This design was run with a modified .lib file in place of the original IHP SG13G2 PDK's. Gate delays, capacitances and power were changed (see the excerpt below), so these are not the results of the original IHP SG13G2. The PDK's .lef, .gds and wire RC files are unchanged.

`src/rtl/uart_word_monitor_pkg.sv`:
```
// Shared FSM state type and frame constants for the UART word monitor.
// UART_WORD_MONITOR_PARITY_EN adds one even-parity bit after the data bits.
package test_package;

  typedef enum logic [1:0] {
    ST_IDLE  = 2'd0,
    ST_START = 2'd1,
    ST_DATA  = 2'd2,
    ST_STOP  = 2'd3
  } state_t;

  localparam int DEFAULT_WAIT = 8;
  localparam int DATA_BITS    = 8;
`ifdef UART_WORD_MONITOR_PARITY_EN
  localparam int PARITY_BITS  = 1;
`else
  localparam int PARITY_BITS  = 0;
`endif
  localparam int SAMPLE_BITS  = DATA_BITS + PARITY_BITS;
  localparam int FRAME_BITS   = SAMPLE_BITS + 2;

endpackage

```
`src/rtl/uart_word_monitor_word_fifo.sv`:
```
// Show-ahead word FIFO: head is valid combinationally, one-cycle push-to-visible.
// A push while full is accepted only if a pop happens in the same cycle.
module word_fifo #(
  parameter int WIDTH = 32,
  parameter int DEPTH = 4
) (
  input  logic             clk,
  input  logic             rst,
  input  logic             i_push,
  input  logic [WIDTH-1:0] i_dat,
  input  logic             i_pop,
  output logic             o_full,
  output logic             o_empty,
  output logic [WIDTH-1:0] o_head
);

  localparam int AW = (DEPTH > 1) ? $clog2(DEPTH) : 1;
  localparam int CW = $clog2(DEPTH + 1);

  logic [WIDTH-1:0] r_mem [DEPTH];
  logic [AW-1:0]    r_wr;
  logic [AW-1:0]    r_rd;
  logic [CW-1:0]    r_cnt;
  logic             w_do_push;
  logic             w_do_pop;

  assign o_full    = (r_cnt == CW'(DEPTH));
  assign o_empty   = (r_cnt == '0);
  assign w_do_pop  = i_pop & ~o_empty;
  assign w_do_push = i_push & (~o_full | w_do_pop);
  // Empty FIFO presents zero rather than stale storage.
  assign o_head    = o_empty ? '0 : r_mem[r_rd];

  always_ff @(posedge clk) begin
    if (w_do_push) begin
      r_mem[r_wr] <= i_dat;
    end
  end

  always_ff @(posedge clk or posedge rst) begin
    if (rst) begin
      r_wr  <= '0;
      r_rd  <= '0;
      r_cnt <= '0;
    end else begin
      if (w_do_push) begin
        r_wr <= r_wr + 1'b1;
      end
      if (w_do_pop) begin
        r_rd <= r_rd + 1'b1;
      end
      case ({w_do_push, w_do_pop})
        2'b10:   r_cnt <= r_cnt + 1'b1;
        2'b01:   r_cnt <= r_cnt - 1'b1;
        default: r_cnt <= r_cnt;
      endcase
    end
  end

endmodule

```
`src/rtl/uart_word_monitor.sv`:
```
// Receives 8N1 UART bytes (8E1 with UART_WORD_MONITOR_PARITY_EN), packs four into a
// little-endian word and queues it; word visible two cycles after the 4th stop sample.
module uart_word_monitor
  import test_package::*;
#(
  parameter int WAIT  = DEFAULT_WAIT,
  parameter int DEPTH = 4
) (
  input  logic        clk,
  input  logic        rst,
  input  logic        rxd,
  input  logic        clr,
  input  logic        word_ready,
  output logic        word_valid,
  output logic [31:0] word_data,
  output logic        frame_err,
  output logic        overflow,
  output logic [1:0]  byte_cnt
);

  localparam int TW = (WAIT > 2) ? $clog2(WAIT) : 1;
  localparam int BW = $clog2(SAMPLE_BITS + 1);
  localparam logic [TW-1:0] HALF_M1 = TW'(WAIT / 2 - 1);
  localparam logic [TW-1:0] FULL_M1 = TW'(WAIT - 1);
  localparam logic [BW-1:0] LAST_BIT = BW'(SAMPLE_BITS - 1);

  logic                   r_sync1;
  logic                   r_sync2;
  logic                   r_prev;
  logic                   r_live;
  logic                   r_armed;
  state_t                 r_state;
  logic [TW-1:0]          r_timer;
  logic [BW-1:0]          r_bit;
  logic [SAMPLE_BITS-1:0] r_shift;
  logic [31:0]            r_word;
  logic [1:0]             r_cnt;
  logic                   r_push;
  logic                   r_frame_err;
  logic                   r_overflow;

  logic                   w_rx;
  logic                   w_fall;
  logic                   w_half;
  logic                   w_full_tick;
  logic                   w_stop_smp;
  logic                   w_par_ok;
  logic                   w_accept;
  logic                   w_reject;
  logic [7:0]             w_byte;
  logic                   w_fifo_full;
  logic                   w_fifo_empty;
  logic                   w_pop;
  logic                   w_ovf_set;

  assign w_rx        = r_sync2;
  // A low line at reset release is not an edge: arm only once a real high is seen.
  assign w_fall      = r_armed & r_prev & ~w_rx;
  assign w_half      = (r_timer == HALF_M1);
  assign w_full_tick = (r_timer == FULL_M1);
  assign w_stop_smp  = (r_state == ST_STOP) & w_full_tick;
  assign w_byte      = r_shift[DATA_BITS-1:0];
`ifdef UART_WORD_MONITOR_PARITY_EN
  assign w_par_ok    = ~(^r_shift);
`else
  assign w_par_ok    = 1'b1;
`endif
  assign w_accept    = w_stop_smp & w_rx & w_par_ok;
  assign w_reject    = w_stop_smp & ~(w_rx & w_par_ok);

  always_ff @(posedge clk or posedge rst) begin
    if (rst) begin
      r_sync1 <= 1'b1;
      r_sync2 <= 1'b1;
      r_prev  <= 1'b1;
      r_live  <= 1'b0;
      r_armed <= 1'b0;
    end else begin
      r_sync1 <= rxd;
      r_sync2 <= r_sync1;
      r_prev  <= r_sync2;
      r_live  <= 1'b1;
      r_armed <= r_armed | (r_live & r_sync1);
    end
  end

  always_ff @(posedge clk or posedge rst) begin
    if (rst) begin
      r_state <= ST_IDLE;
      r_timer <= '0;
      r_bit   <= '0;
      r_shift <= '0;
    end else begin
      case (r_state)
        ST_IDLE: begin
          r_timer <= '0;
          if (w_fall) begin
            r_state <= ST_START;
          end
        end
        ST_START: begin
          if (w_half) begin
            r_timer <= '0;
            r_bit   <= '0;
            r_state <= w_rx ? ST_IDLE : ST_DATA;
          end else begin
            r_timer <= r_timer + 1'b1;
          end
        end
        ST_DATA: begin
          if (w_full_tick) begin
            r_timer <= '0;
            r_shift <= {w_rx, r_shift[SAMPLE_BITS-1:1]};
            r_bit   <= r_bit + 1'b1;
            if (r_bit == LAST_BIT) begin
              r_state <= ST_STOP;
            end
          end else begin
            r_timer <= r_timer + 1'b1;
          end
        end
        ST_STOP: begin
          if (w_full_tick) begin
            r_timer <= '0;
            r_state <= ST_IDLE;
          end else begin
            r_timer <= r_timer + 1'b1;
          end
        end
        default: r_state <= ST_IDLE;
      endcase
    end
  end

  // The completed word is pushed from r_word the cycle after the 4th byte lands.
  always_ff @(posedge clk or posedge rst) begin
    if (rst) begin
      r_word <= '0;
      r_cnt  <= '0;
      r_push <= 1'b0;
    end else begin
      r_push <= w_accept & (r_cnt == 2'd3);
      if (w_accept) begin
        r_word[8*r_cnt +: 8] <= w_byte;
        r_cnt                <= r_cnt + 1'b1;
      end
    end
  end

  assign w_pop     = word_valid & word_ready;
  assign w_ovf_set = r_push & w_fifo_full & ~w_pop;

  always_ff @(posedge clk or posedge rst) begin
    if (rst) begin
      r_frame_err <= 1'b0;
      r_overflow  <= 1'b0;
    end else begin
      r_frame_err <= w_reject | (r_frame_err & ~clr);
      r_overflow  <= w_ovf_set | (r_overflow & ~clr);
    end
  end

  word_fifo #(
    .WIDTH (32),
    .DEPTH (DEPTH)
  ) u_fifo (
    .clk     (clk),
    .rst     (rst),
    .i_push  (r_push),
    .i_dat   (r_word),
    .i_pop   (word_ready),
    .o_full  (w_fifo_full),
    .o_empty (w_fifo_empty),
    .o_head  (word_data)
  );

  assign word_valid = ~w_fifo_empty;
  assign frame_err  = r_frame_err;
  assign overflow   = r_overflow;
  assign byte_cnt   = r_cnt;

endmodule

```
`config.mk`:
```
export PLATFORM = ihp-sg13g2
export DESIGN_NAME = uart_word_monitor
export DESIGN_NICKNAME = d
export VERILOG_FILES = /design/src/rtl/uart_word_monitor_pkg.sv /design/src/rtl/uart_word_monitor_word_fifo.sv /design/src/rtl/uart_word_monitor.sv
export SDC_FILE = /design/constraint.sdc
export NUM_CORES = 1
export LEC_CHECK = 0
export BUFFER_PORTS_ARGS = -buffer_cell sg13g2_buf_2
export CAP_MARGIN = 5
export CORE_MARGIN = 20
export CORE_UTILIZATION = 50
export DETAILED_ROUTE_END_ITERATION = 6
export HOLD_SLACK_MARGIN = 0.12
export LIB_FILES = /design/modified/sg13g2_stdcell_typ_1p20V_25C.lib
export PLACE_DENSITY = 0.7
export REMOVE_ABC_BUFFERS = 1
export SETUP_SLACK_MARGIN = 0.4
export SKIP_LAST_GASP = 1
export SYNTH_ARGS = -nofsm -noshare
export SYNTH_HDL_FRONTEND = slang
export SYNTH_HIERARCHICAL = 1
export SYNTH_SLANG_ARGS = --single-unit
```
`constraint.sdc`:
```
create_clock -name clk -period 2.2 [get_ports clk]
set_clock_uncertainty 0.15 [all_clocks]
set_input_delay 0.44 -clock clk [delete_from_list [all_inputs] [get_ports clk]]
set_output_delay 0.44 -clock clk [all_outputs]
set_load 0.01 [all_outputs]
```
`ihp-sg13g2_excerpts/config.mk`:
```
# Some lines of ihp-sg13g2/config.mk
# A value set with ?= is a default, which the design's own settings replace.
export DONT_USE_CELLS += \
sg13g2_lgcp_1 \
sg13g2_sighold \
sg13g2_slgcp_1 \
sg13g2_dfrbp_2
export MIN_ROUTING_LAYER    ?= Metal2
export MAX_ROUTING_LAYER    ?= Metal5
```
`ihp-sg13g2_excerpts/tech.lef`:
```
# Some lines of ihp-sg13g2/lef/sg13g2_tech.lef
LAYER Metal2
  TYPE ROUTING ;
  DIRECTION VERTICAL ;
  PITCH 0.48 ;
  WIDTH 0.20 ;
END Metal2
LAYER Metal3
  TYPE ROUTING ;
  DIRECTION HORIZONTAL ;
  PITCH 0.42 ;
  WIDTH 0.20 ;
END Metal3
LAYER Metal4
  TYPE ROUTING ;
  DIRECTION VERTICAL ;
  PITCH 0.48 ;
  WIDTH 0.20 ;
END Metal4
LAYER Metal5
  TYPE ROUTING ;
  DIRECTION HORIZONTAL ;
  PITCH 0.42 ;
  WIDTH 0.20 ;
END Metal5
# Some lines of ihp-sg13g2/lef/sg13g2_stdcell.lef
SITE CoreSite
  CLASS CORE ;
  SIZE 0.48 BY 3.78 ;
END CoreSite
```
`ihp-sg13g2_excerpts/setRC.tcl`:
```
# Some lines of ihp-sg13g2/setRC.tcl
# kohm/um and pF/um, for estimates until the routed wires are extracted.
set_layer_rc -layer Metal2 -resistance 2.53519E-03 -capacitance 1.69121E-04
set_layer_rc -layer Metal3 -resistance 1.54329E-03 -capacitance 1.82832E-04
set_layer_rc -layer Metal4 -resistance 6.31424E-04 -capacitance 1.66454E-04
set_layer_rc -layer Metal5 -resistance 6.84051E-04 -capacitance 8.57431E-05
set_wire_rc -signal -resistance 2.07259E-03 -capacitance 1.73072E-04
set_wire_rc -clock -resistance 2.48603E-03 -capacitance 1.44812E-04
```
`ihp-sg13g2_excerpts/modified/cells.lib`:
```
/* modified .lib (not the original values) */
/* An excerpt, not the whole library; the values are the modified ones that the flow read. It holds,
   for a selection of cell families, the type with the most instances after synthesis (run 1). It
   also covers part of the worst setup path after layout (run 1). Delay tables are given for some
   arcs of that path, cut to the rows and columns near its slews and loads. Of an arc's conditions,
   only those that set its delay on the path are kept. Further tables are examples, with their first
   few index points only. Other cells, attributes and tables are omitted. */
/* /design/modified/sg13g2_stdcell_typ_1p20V_25C.lib (modified) */
library (sg13g2_stdcell_typ_1p20V_25C) {
  delay_model : table_lookup;
  capacitive_load_unit (1,pf);
  leakage_power_unit : "1pW";
  time_unit : "1ns";
  voltage_unit : "1V";
  nom_voltage : 1.2;
  power_lut_template (POWER_7x7ds1) {
    variable_1 : input_transition_time;
    variable_2 : total_output_net_capacitance;
  }
  lu_table_template (TIMING_DELAY_7x7ds1) {
    variable_1 : input_net_transition;
    variable_2 : total_output_net_capacitance;
  }
  power_lut_template (passive_POWER_7x1ds1) {
    variable_1 : input_transition_time;
  }
  cell (sg13g2_a21oi_1) {
    area : 9.072;
    cell_leakage_power : 259.863;
    pin (Y) {
      direction : "output";
      function : "!((A1*A2)+B1)";
      max_capacitance : 0.3;
      timing () {
        related_pin : "A1";
        timing_sense : negative_unate;
        timing_type : combinational;
        cell_rise (TIMING_DELAY_7x7ds1) {
          index_1 ("0.0186, 0.0966, 0.174");
          index_2 ("0.001, 0.0234, 0.039");
          values ( \
            "0.0450338, 0.171555, 0.257987", \
            "0.0697419, 0.202716, 0.289554", \
            "0.0832671, 0.228914, 0.316858" \
          );
        }
      }
    }
    pin (A1) {
      direction : "input";
      capacitance : 0.00277281;
    }
    pin (A2) {
      direction : "input";
      capacitance : 0.00280553;
    }
    pin (B1) {
      direction : "input";
      capacitance : 0.00264803;
    }
  }
  cell (sg13g2_and4_2) {
    area : 16.3296;
    cell_leakage_power : 366.385;
    pin (X) {
      direction : "output";
      function : "(A*B*C*D)";
      max_capacitance : 0.6;
      timing () {
        related_pin : "A";
        timing_sense : positive_unate;
        timing_type : combinational;
        cell_rise (TIMING_DELAY_7x7ds1) {
          index_1 ("0.0186, 0.0966, 0.174");
          index_2 ("0.001, 0.0468");
          values ( \
            "0.193487, 0.328817", \
            "0.236947, 0.372573", \
            "0.275426, 0.412092" \
          );
        }
      }
    }
    pin (A) {
      direction : "input";
      capacitance : 0.00211257;
    }
    pin (B) {
      direction : "input";
      capacitance : 0.0022184;
    }
    pin (C) {
      direction : "input";
      capacitance : 0.00221645;
    }
    pin (D) {
      direction : "input";
      capacitance : 0.00222242;
    }
  }
  cell (sg13g2_buf_16) {
    area : 45.36;
    cell_leakage_power : 1676.32;
    pin (X) {
      direction : "output";
      function : "A";
      max_capacitance : 4.8;
      timing () {
        related_pin : "A";
        timing_sense : positive_unate;
        timing_type : combinational;
        cell_rise (TIMING_DELAY_7x7ds1) {
          index_1 ("0.0186, 0.0966, 0.174");
          index_2 ("0.001, 0.3744");
          values ( \
            "0.0526114, 0.122145", \
            "0.0879934, 0.158649", \
            "0.110944, 0.183496" \
          );
        }
      }
      internal_power () {
        related_pin : "A";
        rise_power (POWER_7x7ds1) {
          index_1 ("0.0186, 0.0966");
          index_2 ("0.001, 0.3744, 0.624");
          values ( \
            "0.0490758, 0.0546132, 0.0549823", \
            "0.0483041, 0.0521476, 0.0534231" \
          );
        }
      }
    }
    pin (A) {
      direction : "input";
      capacitance : 0.0201189;
    }
  }
  cell (sg13g2_dfrbpq_1) {
    area : 48.9888;
    cell_leakage_power : 719.828;
    pin (Q) {
      direction : "output";
      function : "IQ";
      max_capacitance : 0.3;
    }
    pin (CLK) {
      direction : "input";
      capacitance : 0.00282507;
      internal_power () {
        rise_power (passive_POWER_7x1ds1) {
          index_1 ("0.0186, 0.0966, 0.174");
          values ( \
            "0.0101631, 0.00980766, 0.00983195" \
          );
        }
      }
    }
    pin (D) {
      direction : "input";
      capacitance : 0.00144801;
    }
    pin (RESET_B) {
      direction : "input";
      capacitance : 0.00518839;
    }
    ff (IQ,IQN) {
      clear : "RESET_B'";
      clocked_on : "CLK";
      next_state : "D";
    }
  }
  cell (sg13g2_dfrbpq_2) {
    area : 50.8032;
    pin (Q) {
      direction : "output";
      function : "IQ";
      max_capacitance : 0.6;
      timing () {
        related_pin : "CLK";
        timing_sense : non_unate;
        timing_type : rising_edge;
        cell_rise (TIMING_DELAY_7x7ds1) {
          index_1 ("0.0186, 0.0966");
          index_2 ("0.001, 0.0468, 0.078");
          values ( \
            "0.20265, 0.289486, 0.342193", \
            "0.248084, 0.33491, 0.387576" \
          );
        }
      }
    }
    pin (CLK) {
      direction : "input";
      capacitance : 0.00283464;
    }
    pin (D) {
      direction : "input";
      capacitance : 0.00145175;
    }
    pin (RESET_B) {
      direction : "input";
      capacitance : 0.00523333;
    }
    ff (IQ,IQN) {
      clear : "RESET_B'";
      clocked_on : "CLK";
      next_state : "D";
    }
  }
  cell (sg13g2_inv_1) {
    area : 5.4432;
    cell_leakage_power : 137.347;
    pin (Y) {
      direction : "output";
      function : "!(A)";
      max_capacitance : 0.3;
      timing () {
        related_pin : "A";
        timing_sense : negative_unate;
        timing_type : combinational;
        cell_rise (TIMING_DELAY_7x7ds1) {
          index_1 ("0.0186, 0.0966");
          index_2 ("0.001, 0.0234, 0.039");
          values ( \
            "0.0150122, 0.0619747, 0.09354", \
            "0.0290784, 0.0929867, 0.12581" \
          );
        }
      }
    }
    pin (A) {
      direction : "input";
      capacitance : 0.00263805;
    }
  }
  cell (sg13g2_mux2_1) {
    area : 18.144;
    cell_leakage_power : 339.948;
    pin (X) {
      direction : "output";
      function : "(!S*A0)+(S*A1)";
      max_capacitance : 0.3;
      internal_power () {
        related_pin : "S";
        rise_power (POWER_7x7ds1) {
          index_1 ("0.0186, 0.0966, 0.174");
          index_2 ("0.001, 0.0234");
          values ( \
            "0.00916754, 0.00955194", \
            "0.00907528, 0.0094402", \
            "0.00904377, 0.00933718" \
          );
        }
      }
    }
    pin (A0) {
      direction : "input";
      capacitance : 0.00222444;
    }
    pin (A1) {
      direction : "input";
      capacitance : 0.00230769;
    }
    pin (S) {
      direction : "input";
      capacitance : 0.00404025;
    }
  }
  cell (sg13g2_mux4_1) {
    area : 38.1024;
    pin (X) {
      direction : "output";
      function : "(A0*(!S0*!S1))+(A1*(S0*!S1))+(A2*(!S0*S1))+(A3*(S0*S1))";
      max_capacitance : 0.3;
      timing () {
        related_pin : "S0";
        timing_sense : negative_unate;
        timing_type : combinational;
        when : "(A2 * !A3 * S1)";
        cell_fall (TIMING_DELAY_7x7ds1) {
          index_1 ("0.0186, 0.0966, 0.174");
          index_2 ("0.001, 0.0234, 0.039");
          values ( \
            "0.155868, 0.220623, 0.252804", \
            "0.187542, 0.252185, 0.284452", \
            "0.207748, 0.27232, 0.304237" \
          );
        }
      }
    }
    pin (A0) {
      direction : "input";
      capacitance : 0.00222592;
    }
    pin (A1) {
      direction : "input";
      capacitance : 0.00220779;
    }
    pin (A2) {
      direction : "input";
      capacitance : 0.00222484;
    }
    pin (A3) {
      direction : "input";
      capacitance : 0.00227425;
    }
    pin (S0) {
      direction : "input";
      capacitance : 0.00659902;
    }
    pin (S1) {
      direction : "input";
      capacitance : 0.00401444;
    }
  }
  cell (sg13g2_nand2_1) {
    area : 7.2576;
    cell_leakage_power : 118.619;
    pin (Y) {
      direction : "output";
      function : "!(A*B)";
      max_capacitance : 0.3;
      timing () {
        related_pin : "A";
        timing_sense : negative_unate;
        timing_type : combinational;
        cell_rise (TIMING_DELAY_7x7ds1) {
          index_1 ("0.0186, 0.0966, 0.174");
          index_2 ("0.001, 0.0234, 0.039");
          values ( \
            "0.0215821, 0.0825173, 0.123591", \
            "0.0415203, 0.123037, 0.165576", \
            "0.0514703, 0.155143, 0.202762" \
          );
        }
      }
    }
    pin (A) {
      direction : "input";
      capacitance : 0.00253962;
    }
    pin (B) {
      direction : "input";
      capacitance : 0.00262075;
    }
  }
  cell (sg13g2_nor2b_1) {
    area : 9.072;
    cell_leakage_power : 132.863;
    pin (Y) {
      direction : "output";
      function : "!(A+!B_N)";
      max_capacitance : 0.3;
    }
    pin (A) {
      direction : "input";
      capacitance : 0.00225108;
    }
    pin (B_N) {
      direction : "input";
      capacitance : 0.00174477;
    }
  }
  cell (sg13g2_nor2b_2) {
    area : 12.7008;
    pin (Y) {
      direction : "output";
      function : "!(A+!B_N)";
      max_capacitance : 0.6;
      timing () {
        related_pin : "B_N";
        timing_sense : positive_unate;
        timing_type : combinational;
        cell_fall (TIMING_DELAY_7x7ds1) {
          index_1 ("0.0186, 0.0966");
          index_2 ("0.001, 0.0468, 0.078");
          values ( \
            "0.0686486, 0.127181, 0.162588", \
            "0.104703, 0.164265, 0.199738" \
          );
        }
      }
    }
    pin (A) {
      direction : "input";
      capacitance : 0.00436717;
    }
    pin (B_N) {
      direction : "input";
      capacitance : 0.00206396;
    }
  }
  cell (sg13g2_o21ai_1) {
    area : 9.072;
    cell_leakage_power : 220.354;
    pin (Y) {
      direction : "output";
      function : "!((A1+A2)*B1)";
      max_capacitance : 0.3;
      timing () {
        related_pin : "A1";
        timing_sense : negative_unate;
        timing_type : combinational;
        cell_rise (TIMING_DELAY_7x7ds1) {
          index_1 ("0.0186, 0.0966, 0.174");
          index_2 ("0.001, 0.0234");
          values ( \
            "0.0715204, 0.239281", \
            "0.102023, 0.273954", \
            "0.121856, 0.303629" \
          );
        }
      }
    }
    pin (A1) {
      direction : "input";
      capacitance : 0.00313554;
    }
    pin (A2) {
      direction : "input";
      capacitance : 0.00310676;
    }
    pin (B1) {
      direction : "input";
      capacitance : 0.00298496;
    }
  }
  cell (sg13g2_or3_2) {
    area : 14.5152;
    cell_leakage_power : 260.689;
    pin (X) {
      direction : "output";
      function : "(A+B+C)";
      max_capacitance : 0.6;
      timing () {
        related_pin : "A";
        timing_sense : positive_unate;
        timing_type : combinational;
        cell_rise (TIMING_DELAY_7x7ds1) {
          index_1 ("0.0186, 0.0966, 0.174");
          index_2 ("0.001, 0.0468, 0.078");
          values ( \
            "0.0662771, 0.131832, 0.170927", \
            "0.105238, 0.171422, 0.210404", \
            "0.133152, 0.201141, 0.24001" \
          );
        }
      }
    }
    pin (A) {
      direction : "input";
      capacitance : 0.00268912;
    }
    pin (B) {
      direction : "input";
      capacitance : 0.0026224;
    }
    pin (C) {
      direction : "input";
      capacitance : 0.00249258;
    }
  }
  cell (sg13g2_tiehi) {
    area : 7.2576;
    cell_leakage_power : 114.39;
    pin (L_HI) {
      direction : "output";
      function : "1";
    }
  }
  cell (sg13g2_xnor2_1) {
    area : 14.5152;
    cell_leakage_power : 426.54;
    pin (Y) {
      direction : "output";
      function : "!(A^B)";
      max_capacitance : 0.3;
      timing () {
        related_pin : "A";
        timing_sense : non_unate;
        timing_type : combinational;
        cell_rise (TIMING_DELAY_7x7ds1) {
          index_1 ("0.0186, 0.0966");
          index_2 ("0.001, 0.0234, 0.039");
          values ( \
            "0.070171, 0.240475, 0.356488", \
            "0.1057, 0.281972, 0.398454" \
          );
        }
      }
    }
    pin (A) {
      direction : "input";
      capacitance : 0.00646506;
    }
    pin (B) {
      direction : "input";
      capacitance : 0.00585156;
    }
  }
}
```
(results with the modified .lib)
Cells and area after synthesis (run 1), for the excerpt's cell types.
Cells by type: dfrbpq_1 (number 194, total area 9503.8 µm²); mux2_1 (number 163, total area 2957.5 µm²); nor2b_1 (number 33, total area 299.4 µm²); mux4_1 (number 32, total area 1219.3 µm²); inv_1 (number 13, total area 70.8 µm²); o21ai_1 (number 11, total area 99.8 µm²); buf_16 (number 9, total area 408.2 µm²); xnor2_1 (number 9, total area 130.6 µm²); nand2_1 (number 9, total area 65.3 µm²); a21oi_1 (number 7, total area 63.5 µm²); and4_2 (number 4, total area 65.3 µm²); tiehi (number 2, total area 14.5 µm²); or3_2 (number 1, total area 14.5 µm²); other types (21) (number 80, total area 952.5 µm²); total (number 567, total area 15865.1 µm²).

Cell delays on the worst setup path of the routed design (run 1). Extracted parasitics: loads include the wires, and delays are computed at the effective capacitance, not at the whole load.

Path kind: register to output. Clock arrival at the launching flip-flop: 0.3650 ns.

Arc by arc: dfrbpq_2 (pins CLK->Q, transitions rise->rise, wire delay to the input 0.0000 ns, input slew 0.0264 ns, load 0.0111 pF, arc delay 0.2264 ns, arrival at the output 0.5914 ns); buf_8 (pins A->X, transitions rise->rise, wire delay to the input 0.0001 ns, input slew 0.0444 ns, load 0.0782 pF, arc delay 0.0919 ns, arrival at the output 0.6834 ns); buf_8 (pins A->X, transitions rise->rise, wire delay to the input 0.0018 ns, input slew 0.0483 ns, load 0.0268 pF, arc delay 0.0754 ns, arrival at the output 0.7606 ns); buf_16 (pins A->X, transitions rise->rise, wire delay to the input 0.0006 ns, input slew 0.0258 ns, load 0.0893 pF, arc delay 0.0719 ns, arrival at the output 0.8330 ns); mux4_1 (pins S0->X, transitions rise->fall, wire delay to the input 0.0016 ns, input slew 0.0330 ns, load 0.0062 pF, arc delay 0.1768 ns, arrival at the output 1.0114 ns); nor2b_2 (pins B_N->Y, transitions fall->fall, wire delay to the input 0.0001 ns, input slew 0.0374 ns, load 0.0046 pF, arc delay 0.0819 ns, arrival at the output 1.0934 ns); buf_2 (pins A->X, transitions fall->fall, wire delay to the input 0.0000 ns, input slew 0.0248 ns, load 0.0152 pF, arc delay 0.0780 ns, arrival at the output 1.1714 ns).

Data arrival time: 1.1716 ns. Required time: 1.6100 ns. Setup slack: 0.4384 ns.

(results with the modified .lib)
==> results of run 1 <==
## kinds of logic after synthesis
logic type             synth area share
AO/OA/AOI/OAI                    0.0144
XOR/XNOR                         0.0101
buffers and inverters            0.0527
flip-flops                        0.599
multiplexers                      0.268
other                          0.000915
AND/OR/NAND/NOR                  0.0546
## cell usage after synthesis, drive strengths merged, types with 5 or more instances
cell type  instances
mux2             167
buf               35
nor3               5
dfrbpq           194
a21oi              7
nand2              9
nor2b             33
inv               13
o21ai             11
nand2b             7
xnor2              9
nor2              12
mux4              32
## cell usage in the layout (no fill, tap or decap), types with 2 or more instances in the layout
master	instances
dfrbpq_1	189
mux2_1	163
tiehi	129
buf_2	50
buf_8	44
buf_1	39
mux4_1	32
nor2b_1	22
buf_16	17
inv_1	13
nor2_1	12
o21ai_1	11
nor2b_2	11
xnor2_1	9
nand2_1	9
a21oi_1	7
nand2b_1	6
buf_4	6
dfrbpq_2	5
and2_1	4
nand3_1	4
and4_2	4
nand3b_1	4
mux2_2	4
nand4_1	3
nor3_2	3
dlygate4sd3_1	3
nor3_1	2
a221oi_1	2
and3_2	2
xor2_1	2
a21o_1	2
## state kept, by name (all words and copies together) (netlist names), 2 cells and up
signal,cells
u_fifo/r_cnt,3
u_fifo/r_wr,2
u_fifo/r_mem,128
r_shift,8
r_timer,3
r_word,32
r_bit,4
u_fifo/r_rd,2
byte_cnt,2
r_state,2
## report_power, final
group	internal, W	switching (W)
sequential	0.00455	0.0000961
combinational	0.000817	0.000462
clock	0.00146	0.00111
total	0.00683	0.00167
## through the flow
step | setup slack (ps) | instances | area, um2 | hold slack (ps)
5_1_grt | 356 | 818 | 18800 | 180
3_3_place_gp | 435 | 755 | 16800 | 91.5
2_1_floorplan | 99.6 | 659 | 16000 | 86.1
4_1_cts | 399 | 812 | 18600 | 162
6_report | 438 | 818 | 18800 | 162
3_5_place_dp | 376 | 755 | 16800 | 91.5
## worst max-delay path by stage
| stage | start | end | slack (ps) | cells past startpoint |
|---|---|---|---|---|
| final | u_fifo/r_rd[0] | word_data[17] | 440 | 6 |
| after global routing | u_fifo/r_rd[0] | word_data[11] | 360 | 6 |
| after CTS | u_fifo/r_cnt[2] | word_data[26] | 400 | 5 |
| after detailed placement | r_timer[2] | r_word[26] | 380 | 5 |
| after global placement | r_timer[2] | r_word[24] | 440 | 5 |
| after floorplan | word_ready | u_fifo/r_mem[0][0] | 100 | 3 |
## routing by layer
layer / track usage / share of wire
Metal5: 0 / 0
Metal4: 0 / 0.0078
Metal2: 0.174 / 0.54
Metal3: 0.116 / 0.45
## worst max-delay path, stage by stage, from the launching register on
cell and delay, ps:
dfrbpq_2 230, buf_8 90, buf_8 80, buf_16 70
mux4_1 180, nor2b_2 80, buf_2 80
## layout make-up
type	instances	area [um2]	area share
multi-input cells	323	5560	0.296
tie cells	129	936	0.0499
inverters	13	70.8	0.00377
flip-flops and latches	194	9510	0.507
repair buffers	108	1160	0.0618
clock buffers	51	1520	0.0811
## what timing repair did
action,4_1_cts,5_1_grt
pin swaps,0,1
hold buffers,3,0
gates resized for setup,32,18
setup endpoints to repair,39,43
hold endpoints to repair,4,0
setup buffers,3,6
==> impl_metrics.prom, run 1 <==
# TYPE chip_impl_metric gauge
chip_impl_metric{name="slew_headroom",unit=""} 0.825
chip_impl_metric{name="totalNegativeSetupSlack",unit="ps"} 0
chip_impl_metric{name="postRouteAntennaNets",unit=""} 0
chip_impl_metric{name="drive_above_1_share",unit=""} 0.181
chip_impl_info{name="worstHoldEndpoint",value="r_armed"} 1
chip_impl_metric{name="post_synth_inst_count",unit=""} 567
chip_impl_metric{name="average_instance_area_after_synthesis",unit="um2"} 28.0
chip_impl_metric{name="fin_util",unit=""} 0.607
chip_impl_info{name="holdCritStartpoint",value="r_sync1"} 1
chip_impl_metric{name="drc",unit=""} 0
chip_impl_metric{name="p_total",unit="W"} 0.00850
chip_impl_metric{name="nWellTaps",unit=""} 0
chip_impl_metric{name="ioPinCount",unit=""} 42
chip_impl_metric{name="min_delay_path_depth",unit=""} 1
chip_impl_metric{name="internal_reg_to_reg_setup_slack",unit="ps"} 500
chip_impl_info{name="critical_path.reg2reg.endpoint",value="r_word[26]"} 1
chip_impl_metric{name="fp.dieW",unit="um"} 218
chip_impl_metric{name="cts_inserted_buffers",unit=""} 49
chip_impl_info{name="yosysTopAreaCell",value="dfrbpq_1"} 1
chip_impl_metric{name="first_global_vias",unit=""} 5460
chip_impl_metric{name="max-cap-violations",unit=""} 0
chip_impl_metric{name="layout.filler_cells",unit=""} 1438
chip_impl_metric{name="clock_tree.buffer_depth",unit=""} 3
chip_impl_metric{name="cp.required",unit="ps"} 1610
chip_impl_metric{name="fanout_violations",unit=""} 1
chip_impl_metric{name="cts_clock_pin_slew_for_the_worst_setup_and_hold_paths",unit="ps"} 30
chip_impl_metric{name="timing.critical_path.fanout_max",unit=""} 8
chip_impl_metric{name="powerDensity",unit="nW/um2"} 453
chip_impl_metric{name="wirelength_metal2",unit="um"} 13300
chip_impl_metric{name="die_area",unit="um2"} 47600
chip_impl_metric{name="cts.sinks",unit=""} 194
chip_impl_metric{name="dpl.hpwl",unit="um"} 17500
chip_impl_info{name="holdCritPathClass",value="flop to flop"} 1
chip_impl_metric{name="grt_start_max_net_pins",unit=""} 17
chip_impl_info{name="cts_tree",value="built"} 1
chip_impl_info{name="clockRootBuffer",value="buf_8"} 1
chip_impl_metric{name="placement.io_buffers",unit=""} 41
chip_impl_metric{name="ctsHtreeMaxLevel",unit=""} 5
chip_impl_metric{name="via_count",unit=""} 4876
chip_impl_info{name="synth.area.top_cells",value="dfrbpq_1 60%, mux2_1 19%, mux4_1 7.7%"} 1
chip_impl_info{name="synth_ff_type",value="dfrbpq_1"} 1
chip_impl_metric{name="routabilityCongestion",unit=""} 0.492
chip_impl_metric{name="timing.final.setup_violations",unit=""} 0
chip_impl_metric{name="yosys.cell_types.count",unit=""} 34
chip_impl_info{name="start_kind",value="flop"} 1
chip_impl_metric{name="ir_worst_vdd",unit="V"} 0.00365
chip_impl_metric{name="ys.warnings.count",unit=""} 4
chip_impl_info{name="outcome",value="complete, but fails checks"} 1
chip_impl_metric{name="grt_pass1_wl",unit="um"} 39000
chip_impl_metric{name="mappedNetlistArea",unit="um2"} 15900
chip_impl_metric{name="post_drt_wl_per_cell",unit="um"} 29.8
chip_impl_metric{name="max_slew_violation_count",unit=""} 0
chip_impl_metric{name="yosysTopAreaCellShare",unit=""} 0.599
chip_impl_metric{name="total_number_of_placement_rows",unit=""} 46
chip_impl_metric{name="detailedRoute.firstIterationViolations",unit=""} 161
chip_impl_metric{name="total_grt_overflow",unit=""} 0
chip_impl_metric{name="vias_per_cell",unit=""} 5.96
chip_impl_metric{name="reg2reg_depth",unit=""} 5
chip_impl_info{name="regToRegStartpoint",value="r_state[1]"} 1
chip_impl_metric{name="grt.total_usage",unit=""} 0.0708
chip_impl_metric{name="finalWorstPathRequiredPeriod",unit="ps"} 1760
chip_impl_info{name="worst_setup_path_end_kind",value="output port"} 1
chip_impl_metric{name="drt-total-wl",unit="um"} 24300
chip_impl_metric{name="wl_metal4",unit="um"} 191
chip_impl_info{name="timing.setup.critical_path_class",value="flop to output port"} 1
chip_impl_metric{name="clk-insertion-delay-late",unit="ps"} 370
chip_impl_metric{name="yosys_register_bits",unit=""} 194
chip_impl_metric{name="floorplan.initialDensity",unit=""} 0.514
chip_impl_metric{name="fmaxAchievable",unit="MHz"} 568
chip_impl_metric{name="detail_route.first_pass.iterations",unit=""} 5
chip_impl_metric{name="area_growth",unit="%"} 18.2
chip_impl_metric{name="synth_sequential_area_ratio",unit=""} 0.599
chip_impl_metric{name="post-route-period-util",unit=""} 0.801
chip_impl_metric{name="cellLeakagePower",unit="nW"} 1630
chip_impl_metric{name="floorplan.core_area",unit="um2"} 30900
chip_impl_metric{name="antennaDiodeCount",unit=""} 0
chip_impl_info{name="setup_repair_after_global_routing_missed_its_margin",value="yes"} 1
chip_impl_metric{name="final_nets",unit=""} 823
chip_impl_metric{name="grt_antenna_before_repair",unit=""} 0
chip_impl_metric{name="cp_data_arrival_time",unit="ps"} 1170
chip_impl_metric{name="finalHoldViolCount",unit=""} 0
chip_impl_metric{name="die_y",unit="um"} 218
chip_impl_metric{name="wl_metal3",unit="um"} 10900
chip_impl_info{name="failed_checks",value="max-fanout violations"} 1
chip_impl_metric{name="worst_pin_slew",unit="ps"} 439
Power figures use the tool's default switching activity.
==> run 2: changes to the inputs <==
==> constraint.sdc (replaced) <==
create_clock -name clk -period 1.7 [get_ports clk]
set_clock_uncertainty 0.15 [all_clocks]
set_input_delay 0.34 -clock clk [delete_from_list [all_inputs] [get_ports clk]]
set_output_delay 0.34 -clock clk [all_outputs]
set_load 0.01 [all_outputs]
(results with the modified .lib)
==> impl_metrics.prom, run 2 (synthesized netlist as in run 1, its figures left out) <==
# TYPE chip_impl_metric gauge
chip_impl_info{name="most_common_cell_type_on_the_critical_path",value="buf_8"} 1
chip_impl_metric{name="fmaxAchievable",unit="MHz"} 603
chip_impl_metric{name="timing.final.setup_violations",unit=""} 0
chip_impl_metric{name="timing.critical_path.fanout_max",unit=""} 8
chip_impl_info{name="start_kind",value="flop"} 1
chip_impl_info{name="regMostFlops",value="u_fifo/r_mem"} 1
chip_impl_metric{name="total_grt_overflow",unit=""} 0
chip_impl_metric{name="grt.total_usage",unit=""} 0.0718
chip_impl_metric{name="grt_antenna_before_repair",unit=""} 0
chip_impl_info{name="layout_common_cells",value="186 x dfrbpq_1, 163 x mux2_1, 129 x tiehi"} 1
chip_impl_metric{name="fp.dieW",unit="um"} 218
chip_impl_info{name="crit_slowest_cell",value="dfrbpq_2"} 1
chip_impl_metric{name="drive_above_1_share",unit=""} 0.229
chip_impl_metric{name="area_growth",unit="%"} 23.8
chip_impl_metric{name="ir_worst_vdd",unit="V"} 0.00565
chip_impl_metric{name="clk-insertion-delay-late",unit="ps"} 370
chip_impl_metric{name="finalHoldViolCount",unit=""} 0
chip_impl_metric{name="routabilityCongestion",unit=""} 0.493
chip_impl_metric{name="die_y",unit="um"} 218
chip_impl_metric{name="postRouteAntennaNets",unit=""} 0
chip_impl_metric{name="slew_headroom",unit=""} 0.913
chip_impl_metric{name="cp.required",unit="ps"} 1210
chip_impl_metric{name="path_buf_inv",unit=""} 3
chip_impl_metric{name="cts_clock_pin_slew_for_the_worst_setup_and_hold_paths",unit="ps"} 30
chip_impl_metric{name="layout.filler_cells",unit=""} 1374
chip_impl_metric{name="detail_route.first_pass.iterations",unit=""} 4
chip_impl_metric{name="antennaDiodeCount",unit=""} 0
chip_impl_metric{name="ctsHtreeMaxLevel",unit=""} 5
chip_impl_metric{name="final_nets",unit=""} 855
chip_impl_metric{name="fanout_violations",unit=""} 1
chip_impl_metric{name="floorplan.core_area",unit="um2"} 30900
chip_impl_info{name="crit_chain",value="buf_8 > buf_8 > mux4_1 > nor2b_2 > buf_2"} 1
chip_impl_metric{name="grt_start_max_net_pins",unit=""} 17
chip_impl_info{name="outcome",value="complete, but fails checks"} 1
chip_impl_metric{name="max-cap-violations",unit=""} 0
chip_impl_metric{name="place_worst_setup_slack",unit="ps"} 147
chip_impl_info{name="failed_checks",value="max-fanout violations"} 1
chip_impl_metric{name="post_drt_wl_per_cell",unit="um"} 30.0
chip_impl_metric{name="nWellTaps",unit=""} 0
chip_impl_metric{name="cts.sinks",unit=""} 194
chip_impl_info{name="clockRootBuffer",value="buf_8"} 1
chip_impl_metric{name="die_area",unit="um2"} 47600
chip_impl_info{name="critical_path.top_delay_family",value="buffers and inverters"} 1
chip_impl_metric{name="total_number_of_placement_rows",unit=""} 46
chip_impl_info{name="cts_tree",value="built"} 1
chip_impl_metric{name="placed_area",unit="um2"} 17100
chip_impl_metric{name="ioPinCount",unit=""} 42
chip_impl_metric{name="first_global_vias",unit=""} 5531
chip_impl_metric{name="clock_tree.buffer_depth",unit=""} 3
chip_impl_metric{name="max_slew_violation_count",unit=""} 0
chip_impl_metric{name="slowest_delay",unit="ps"} 230
chip_impl_metric{name="vias_per_cell",unit=""} 5.91
chip_impl_metric{name="grt_pass1_wl",unit="um"} 39500
chip_impl_metric{name="detailedRoute.firstIterationViolations",unit=""} 195
chip_impl_info{name="timing.setup.critical_path_class",value="flop to output port"} 1
chip_impl_info{name="layout_top_registers",value="u_fifo/r_mem: 128 flops, r_word: 32 flops, r_shift: 8 flops"} 1
chip_impl_metric{name="drc",unit=""} 0
chip_impl_metric{name="cellLeakagePower",unit="nW"} 1550
chip_impl_metric{name="floorplan.initialDensity",unit=""} 0.514
chip_impl_metric{name="cp_data_arrival_time",unit="ps"} 1170
chip_impl_metric{name="post-route-period-util",unit=""} 0.975
chip_impl_info{name="setup_repair_after_global_routing_missed_its_margin",value="yes"} 1
chip_impl_metric{name="powerDensity",unit="nW/um2"} 570
chip_impl_metric{name="cts_inserted_buffers",unit=""} 49
chip_impl_info{name="holdCritPathClass",value="input pin to async pin"} 1
chip_impl_metric{name="finalWorstPathRequiredPeriod",unit="ps"} 1660
chip_impl_metric{name="dpl.hpwl",unit="um"} 17800
chip_impl_metric{name="largest_reg_flops",unit=""} 128
chip_impl_metric{name="drt-total-wl",unit="um"} 25500
chip_impl_metric{name="placement.io_buffers",unit=""} 41
chip_impl_metric{name="via_count",unit=""} 5020
chip_impl_metric{name="stdcell_area",unit="um2"} 19600
chip_impl_metric{name="worst_pin_slew",unit="ps"} 217
chip_impl_info{name="mostFrequentLayoutCell",value="dfrbpq_1"} 1
chip_impl_info{name="worst_setup_path_end_kind",value="output port"} 1
chip_impl_metric{name="post-route-worst-setup-slack",unit="ps"} 42.0
==> run 2: worst paths after layout <==
| kind | depth (start not counted) | to | slack [ps] | from |
|---|---|---|---|---|
| worst min register to register | 0 | r_prev | 170 | r_sync2 |
| min in group clk | 4 | u_fifo/r_rd[0] | 170 | word_ready |
| max in group asynchronous | 4 | byte_cnt[0] | 850 | rst |
| worst max register to register | 9 | r_shift[3] | 210 | r_timer[2] |
| worst max-delay path | 5 | word_data[12] | 40 | u_fifo/r_rd[0] |
| worst min-delay path | 2 | u_fifo/r_cnt[1] | 160 | rst |
==> run 2: final cells by class <==
type,instances,area (um2),share of cell area
clock buffer,51,1520,0.0775
inverter,13,83.5,0.00425
multi-input combinational,323,5580,0.284
sequential,194,9520,0.485
tie,129,936,0.0477
timing repair buffer,140,1990,0.101
==> run 2: metrics by stage <==
| stage | instances | hold slack [ps] | total power, W | setup TNS (ps) | utilization |
|---|---|---|---|---|---|
| 5_1_grt | 850 | 149 | 0.0115 | -82.4 | 0.636 |
| 6_report | 850 | 159 | 0.0112 | 0 | 0.636 |
| 3_5_place_dp | 762 | 95.1 | 0.00757 | 0 | 0.552 |
| 4_1_cts | 833 | 162 | 0.0111 | 0 | 0.621 |
| 3_3_place_gp | 762 | 88.1 | 0.00755 | 0 | 0.552 |
| 2_1_floorplan | 659 | 86.1 | 0.00731 | -19780 | - |
==> run 2: where the power goes <==
group          internal (W)  switching, W
combinational       0.00115      0.000686
sequential          0.00589      0.000107
clock               0.00189       0.00147
==> run 2: routing by layer <==
layer   wire (um)  up-vias  global-route usage
Metal4        204        2           0.0000923
Metal3      11100       43               0.116
Metal1          -     2671                   -
Metal5          1        -                   0
Metal2      14300     2304               0.178
==> run 2: timing repair <==
action / CTS / global route
hold buffers: 3 / 0
gates resized for setup: 64 / 45
endpoints found under the setup margin: 194 / 208
pin swaps: 9 / 10
setup buffers: 17 / 17
hold endpoints to repair: 4 / 0
==> run 3: changes to the inputs <==
--- a/config.mk
+++ b/config.mk
@@ -5,10 +5,12 @@
 export SDC_FILE = /design/constraint.sdc
 export NUM_CORES = 1
 export LEC_CHECK = 0
+export ABC_AREA = 1
 export BUFFER_PORTS_ARGS = -buffer_cell sg13g2_buf_2
 export CAP_MARGIN = 5
 export CORE_MARGIN = 20
 export CORE_UTILIZATION = 50
+export CTS_CLUSTER_DIAMETER = 80
 export DETAILED_ROUTE_END_ITERATION = 6
 export HOLD_SLACK_MARGIN = 0.12
 export LIB_FILES = /design/modified/sg13g2_stdcell_typ_1p20V_25C.lib
(results with the modified .lib)
==> impl_metrics.prom, run 3 <==
# TYPE chip_impl_metric gauge
chip_impl_info{name="outcome",value="complete, but fails checks"} 1
chip_impl_info{name="failed_checks",value="max-fanout violations, negative setup slack"} 1
chip_impl_metric{name="post-place-cells",unit=""} 1216
chip_impl_metric{name="drt-total-wl",unit="um"} 30600
chip_impl_metric{name="post-route-worst-setup-slack",unit="ps"} -15.2
chip_impl_info{name="holdCritPathClass",value="input pin to flop"} 1
chip_impl_metric{name="post_drt_wl_per_cell",unit="um"} 23.3
chip_impl_metric{name="powerDensity",unit="nW/um2"} 540
chip_impl_info{name="regToRegStartpoint",value="u_fifo/r_cnt[0]"} 1
chip_impl_metric{name="place_worst_setup_slack",unit="ps"} 192
chip_impl_metric{name="postRouteAntennaNets",unit=""} 0
chip_impl_metric{name="detailedRoute.firstIterationViolations",unit=""} 367
chip_impl_info{name="start_kind",value="flop"} 1
chip_impl_metric{name="timing.critical_path.fanout_max",unit=""} 7
chip_impl_metric{name="slowest_delay",unit="ps"} 280
chip_impl_metric{name="grt_start_max_net_pins",unit=""} 17
chip_impl_info{name="synthTopCellsByCount",value="194 x dfrbpq_1, 173 x nand2_1, 161 x o21ai_1"} 1
chip_impl_metric{name="total_grt_overflow",unit=""} 0
chip_impl_metric{name="cts_clock_pin_slew_for_the_worst_setup_and_hold_paths",unit="ps"} 30
chip_impl_metric{name="fanout_violations",unit=""} 1
chip_impl_metric{name="grt.total_usage",unit=""} 0.0786
chip_impl_metric{name="routabilityCongestion",unit=""} 0.484
chip_impl_metric{name="cts.sinks",unit=""} 194
chip_impl_metric{name="nWellTaps",unit=""} 0
chip_impl_info{name="layout_common_cells",value="187 x dfrbpq_1, 161 x o21ai_1, 145 x nand2_1"} 1
chip_impl_metric{name="yosysTopAreaCellShare",unit=""} 0.573
chip_impl_metric{name="yosys_register_bits",unit=""} 194
chip_impl_metric{name="area_growth",unit="%"} 34.3
chip_impl_metric{name="slew_headroom",unit=""} 0.923
chip_impl_metric{name="multi_input_comb_area",unit="um2"} 5930
chip_impl_info{name="startpoint",value="u_fifo/r_rd[0]"} 1
chip_impl_info{name="yosysTopAreaCell",value="dfrbpq_1"} 1
chip_impl_info{name="critical_path.top_delay_family",value="buffers and inverters"} 1
chip_impl_metric{name="ir_worst_vdd",unit="V"} 0.00734
chip_impl_metric{name="critical_path_depth",unit=""} 7
chip_impl_metric{name="fmaxAchievable",unit="MHz"} 583
chip_impl_info{name="cts_tree",value="built"} 1
chip_impl_metric{name="mappedNetlistArea",unit="um2"} 16600
chip_impl_metric{name="ctsHtreeMaxLevel",unit=""} 5
chip_impl_metric{name="wl_metal4",unit="um"} 767
chip_impl_metric{name="internal_reg_to_reg_setup_slack",unit="ps"} 200
chip_impl_info{name="crit_slowest_cell",value="dfrbpq_2"} 1
chip_impl_metric{name="cellLeakagePower",unit="nW"} 1470
chip_impl_metric{name="largest_reg_flops",unit=""} 128
chip_impl_metric{name="grt_antenna_before_repair",unit=""} 0
chip_impl_info{name="most_common_cell_type_on_the_critical_path",value="buf_2"} 1
chip_impl_metric{name="ioPinCount",unit=""} 42
chip_impl_info{name="timing.critical_path.to",value="word_data[12]"} 1
chip_impl_metric{name="vias_per_cell",unit=""} 5.59
chip_impl_metric{name="finalWorstPathRequiredPeriod",unit="ps"} 1720
chip_impl_metric{name="floorplan.initialDensity",unit=""} 0.513
chip_impl_info{name="layout_top_registers",value="u_fifo/r_mem: 128 flops, r_word: 32 flops, r_shift: 8 flops"} 1
chip_impl_metric{name="seqCellArea",unit="um2"} 9520
chip_impl_metric{name="worst_pin_slew",unit="ps"} 194
chip_impl_metric{name="cts_inserted_buffers",unit=""} 49
chip_impl_info{name="synth.area.top_cells",value="dfrbpq_1 57%, o21ai_1 8.8%, nand2_1 7.6%"} 1
chip_impl_metric{name="via_count",unit=""} 7354
chip_impl_metric{name="drc",unit=""} 0
chip_impl_metric{name="total_number_of_placement_rows",unit=""} 47
chip_impl_metric{name="max_slew_violation_count",unit=""} 0
chip_impl_metric{name="max-cap-violations",unit=""} 0
chip_impl_metric{name="cp_data_arrival_time",unit="ps"} 1230
chip_impl_metric{name="layout.filler_cells",unit=""} 1369
chip_impl_info{name="synth_ff_type",value="dfrbpq_1"} 1
chip_impl_metric{name="floorplan.core_area",unit="um2"} 32300
chip_impl_metric{name="detail_route.first_pass.iterations",unit=""} 4
chip_impl_metric{name="wirelength_metal2",unit="um"} 17100
chip_impl_info{name="setup_repair_after_global_routing_missed_its_margin",value="yes"} 1
chip_impl_metric{name="dpl.hpwl",unit="um"} 20300
chip_impl_metric{name="die_y",unit="um"} 222
chip_impl_metric{name="drive_above_1_share",unit=""} 0.253
chip_impl_info{name="synth_most_common_cell",value="dfrbpq_1"} 1
chip_impl_metric{name="fp.dieW",unit="um"} 222
chip_impl_metric{name="post-route-period-util",unit=""} 1.01
chip_impl_info{name="worst_setup_path_end_kind",value="output port"} 1
chip_impl_metric{name="synth_sequential_area_ratio",unit=""} 0.573
chip_impl_metric{name="cp.required",unit="ps"} 1210
chip_impl_info{name="regMostFlops",value="u_fifo/r_mem"} 1
chip_impl_metric{name="clock_tree.buffer_depth",unit=""} 3
chip_impl_info{name="clockRootBuffer",value="buf_8"} 1
chip_impl_metric{name="ys.warnings.count",unit=""} 4
chip_impl_metric{name="wl_metal3",unit="um"} 12700
chip_impl_metric{name="yosys.cell_types.count",unit=""} 26
chip_impl_metric{name="average_instance_area_after_synthesis",unit="um2"} 16.7
chip_impl_info{name="crit_chain",value="inv_8 > buf_4 > buf_2 > a21oi_2 > o21ai_1 > a21oi_1 > buf_2"} 1
chip_impl_metric{name="grt_pass1_wl",unit="um"} 45800
chip_impl_info{name="timing.setup.critical_path_class",value="flop to output port"} 1
chip_impl_metric{name="clk-insertion-delay-late",unit="ps"} 370
chip_impl_metric{name="antennaDiodeCount",unit=""} 0
chip_impl_metric{name="timing.final.setup_violations",unit=""} 1
chip_impl_metric{name="path_buf_inv",unit=""} 4
chip_impl_metric{name="post_synth_inst_count",unit=""} 996
chip_impl_metric{name="die_area",unit="um2"} 49300
chip_impl_metric{name="final_nets",unit=""} 1320
chip_impl_metric{name="reg2reg_depth",unit=""} 14
chip_impl_metric{name="placement.io_buffers",unit=""} 41
chip_impl_metric{name="finalHoldViolCount",unit=""} 0
chip_impl_metric{name="finish.cell_count_without_fillers",unit=""} 1315
chip_impl_metric{name="first_global_vias",unit=""} 7345
chip_impl_info{name="mostFrequentLayoutCell",value="dfrbpq_1"} 1
chip_impl_info{name="critical_path.reg2reg.endpoint",value="u_fifo/r_mem[0][14]"} 1
chip_impl_metric{name="fin_util",unit=""} 0.689
## run 3: what timing repair did
| item | 4_1_cts | 5_1_grt |
|---|---|---|
| pin swaps | 37 | 43 |
| hold endpoints to repair | 6 | 0 |
| gates cloned | 0 | 0 |
| hold buffers | 4 | 0 |
| setup endpoints to repair | 133 | 199 |
| gates resized for setup | 137 | 193 |
| setup buffers | 23 | 21 |
## run 3: layout make-up
cell class                 instances  area share
multi-input combinational        641       0.266
sequential                       194       0.427
clock buffer                      51      0.0683
tie                              129      0.0420
inverter                         102      0.0267
timing repair buffer             198       0.169
## run 3: worst min-delay path by stage
| stage | start | to | slack [ps] | cells past startpoint |
|---|---|---|---|---|
| 2_1_floorplan | r_sync1 | r_sync2 | 80 | 0 |
| 3_3_place_gp | r_sync1 | r_sync2 | 90 | 0 |
| 3_5_place_dp | r_sync1 | r_sync2 | 90 | 0 |
| 4_1_cts | word_ready | u_fifo/r_cnt[2] | 120 | 5 |
| 5_1_grt | rst | u_fifo/r_cnt[0] | 140 | 2 |
| 6_report | word_ready | u_fifo/r_cnt[2] | 140 | 5 |
## run 3: stage by stage
step	total power [W]	cell area, um2	setup TNS (ps)	hold slack [ps]
finish	0.0120	22300	-15.2	136
global route	0.0126	22300	-1420	139
CTS	0.0119	20500	-16.3	124
detailed placement	0.00800	17900	0	92.4
global placement	0.00797	17900	0	88.4
floorplan	0.00702	16500	-24270	84.6
## run 3: kinds of logic (layout without fill, tap and decap cells)
| group | Yosys count | in the layout | synth area share |
|---|---|---|---|
| AO/OA/AOI/OAI | 269 | 269 | 0.147 |
| XOR/XNOR | 4 | 4 | 0.00350 |
| buffers and inverters | 159 | 351 | 0.0963 |
| flip-flops | 194 | 194 | 0.573 |
| multiplexers | 1 | 1 | 0.00109 |
| other | 2 | 129 | 0.000875 |
| AND/OR/NAND/NOR | 367 | 367 | 0.178 |
## run 3: report_power, final
group	total, W	switching (W)	internal [W]
clock	0.00338	0.00149	0.00189
combinational	0.00282	0.00166	0.00115
sequential	0.00584	0.0000813	0.00575
total	0.0120	0.00324	0.00880
## run 3: routing by layer
| metal | part of all wire | GRT usage | vias to the layer above |
|---|---|---|---|
| Metal5 | 0.00013 | 0 | - |
| Metal4 | 0.025 | 0 | 2 |
| Metal3 | 0.42 | 0.126 | 150 |
| Metal2 | 0.56 | 0.196 | 3318 |
| Metal1 | - | - | 3884 |
## run 3: worst register-to-register path: cells and delay by family, from the launching register on
family | cells | stage delay (ps)
buf+inv | 8 | 570
simple gates | 5 | 320
flops | 1 | 220
compound gates | 1 | 60
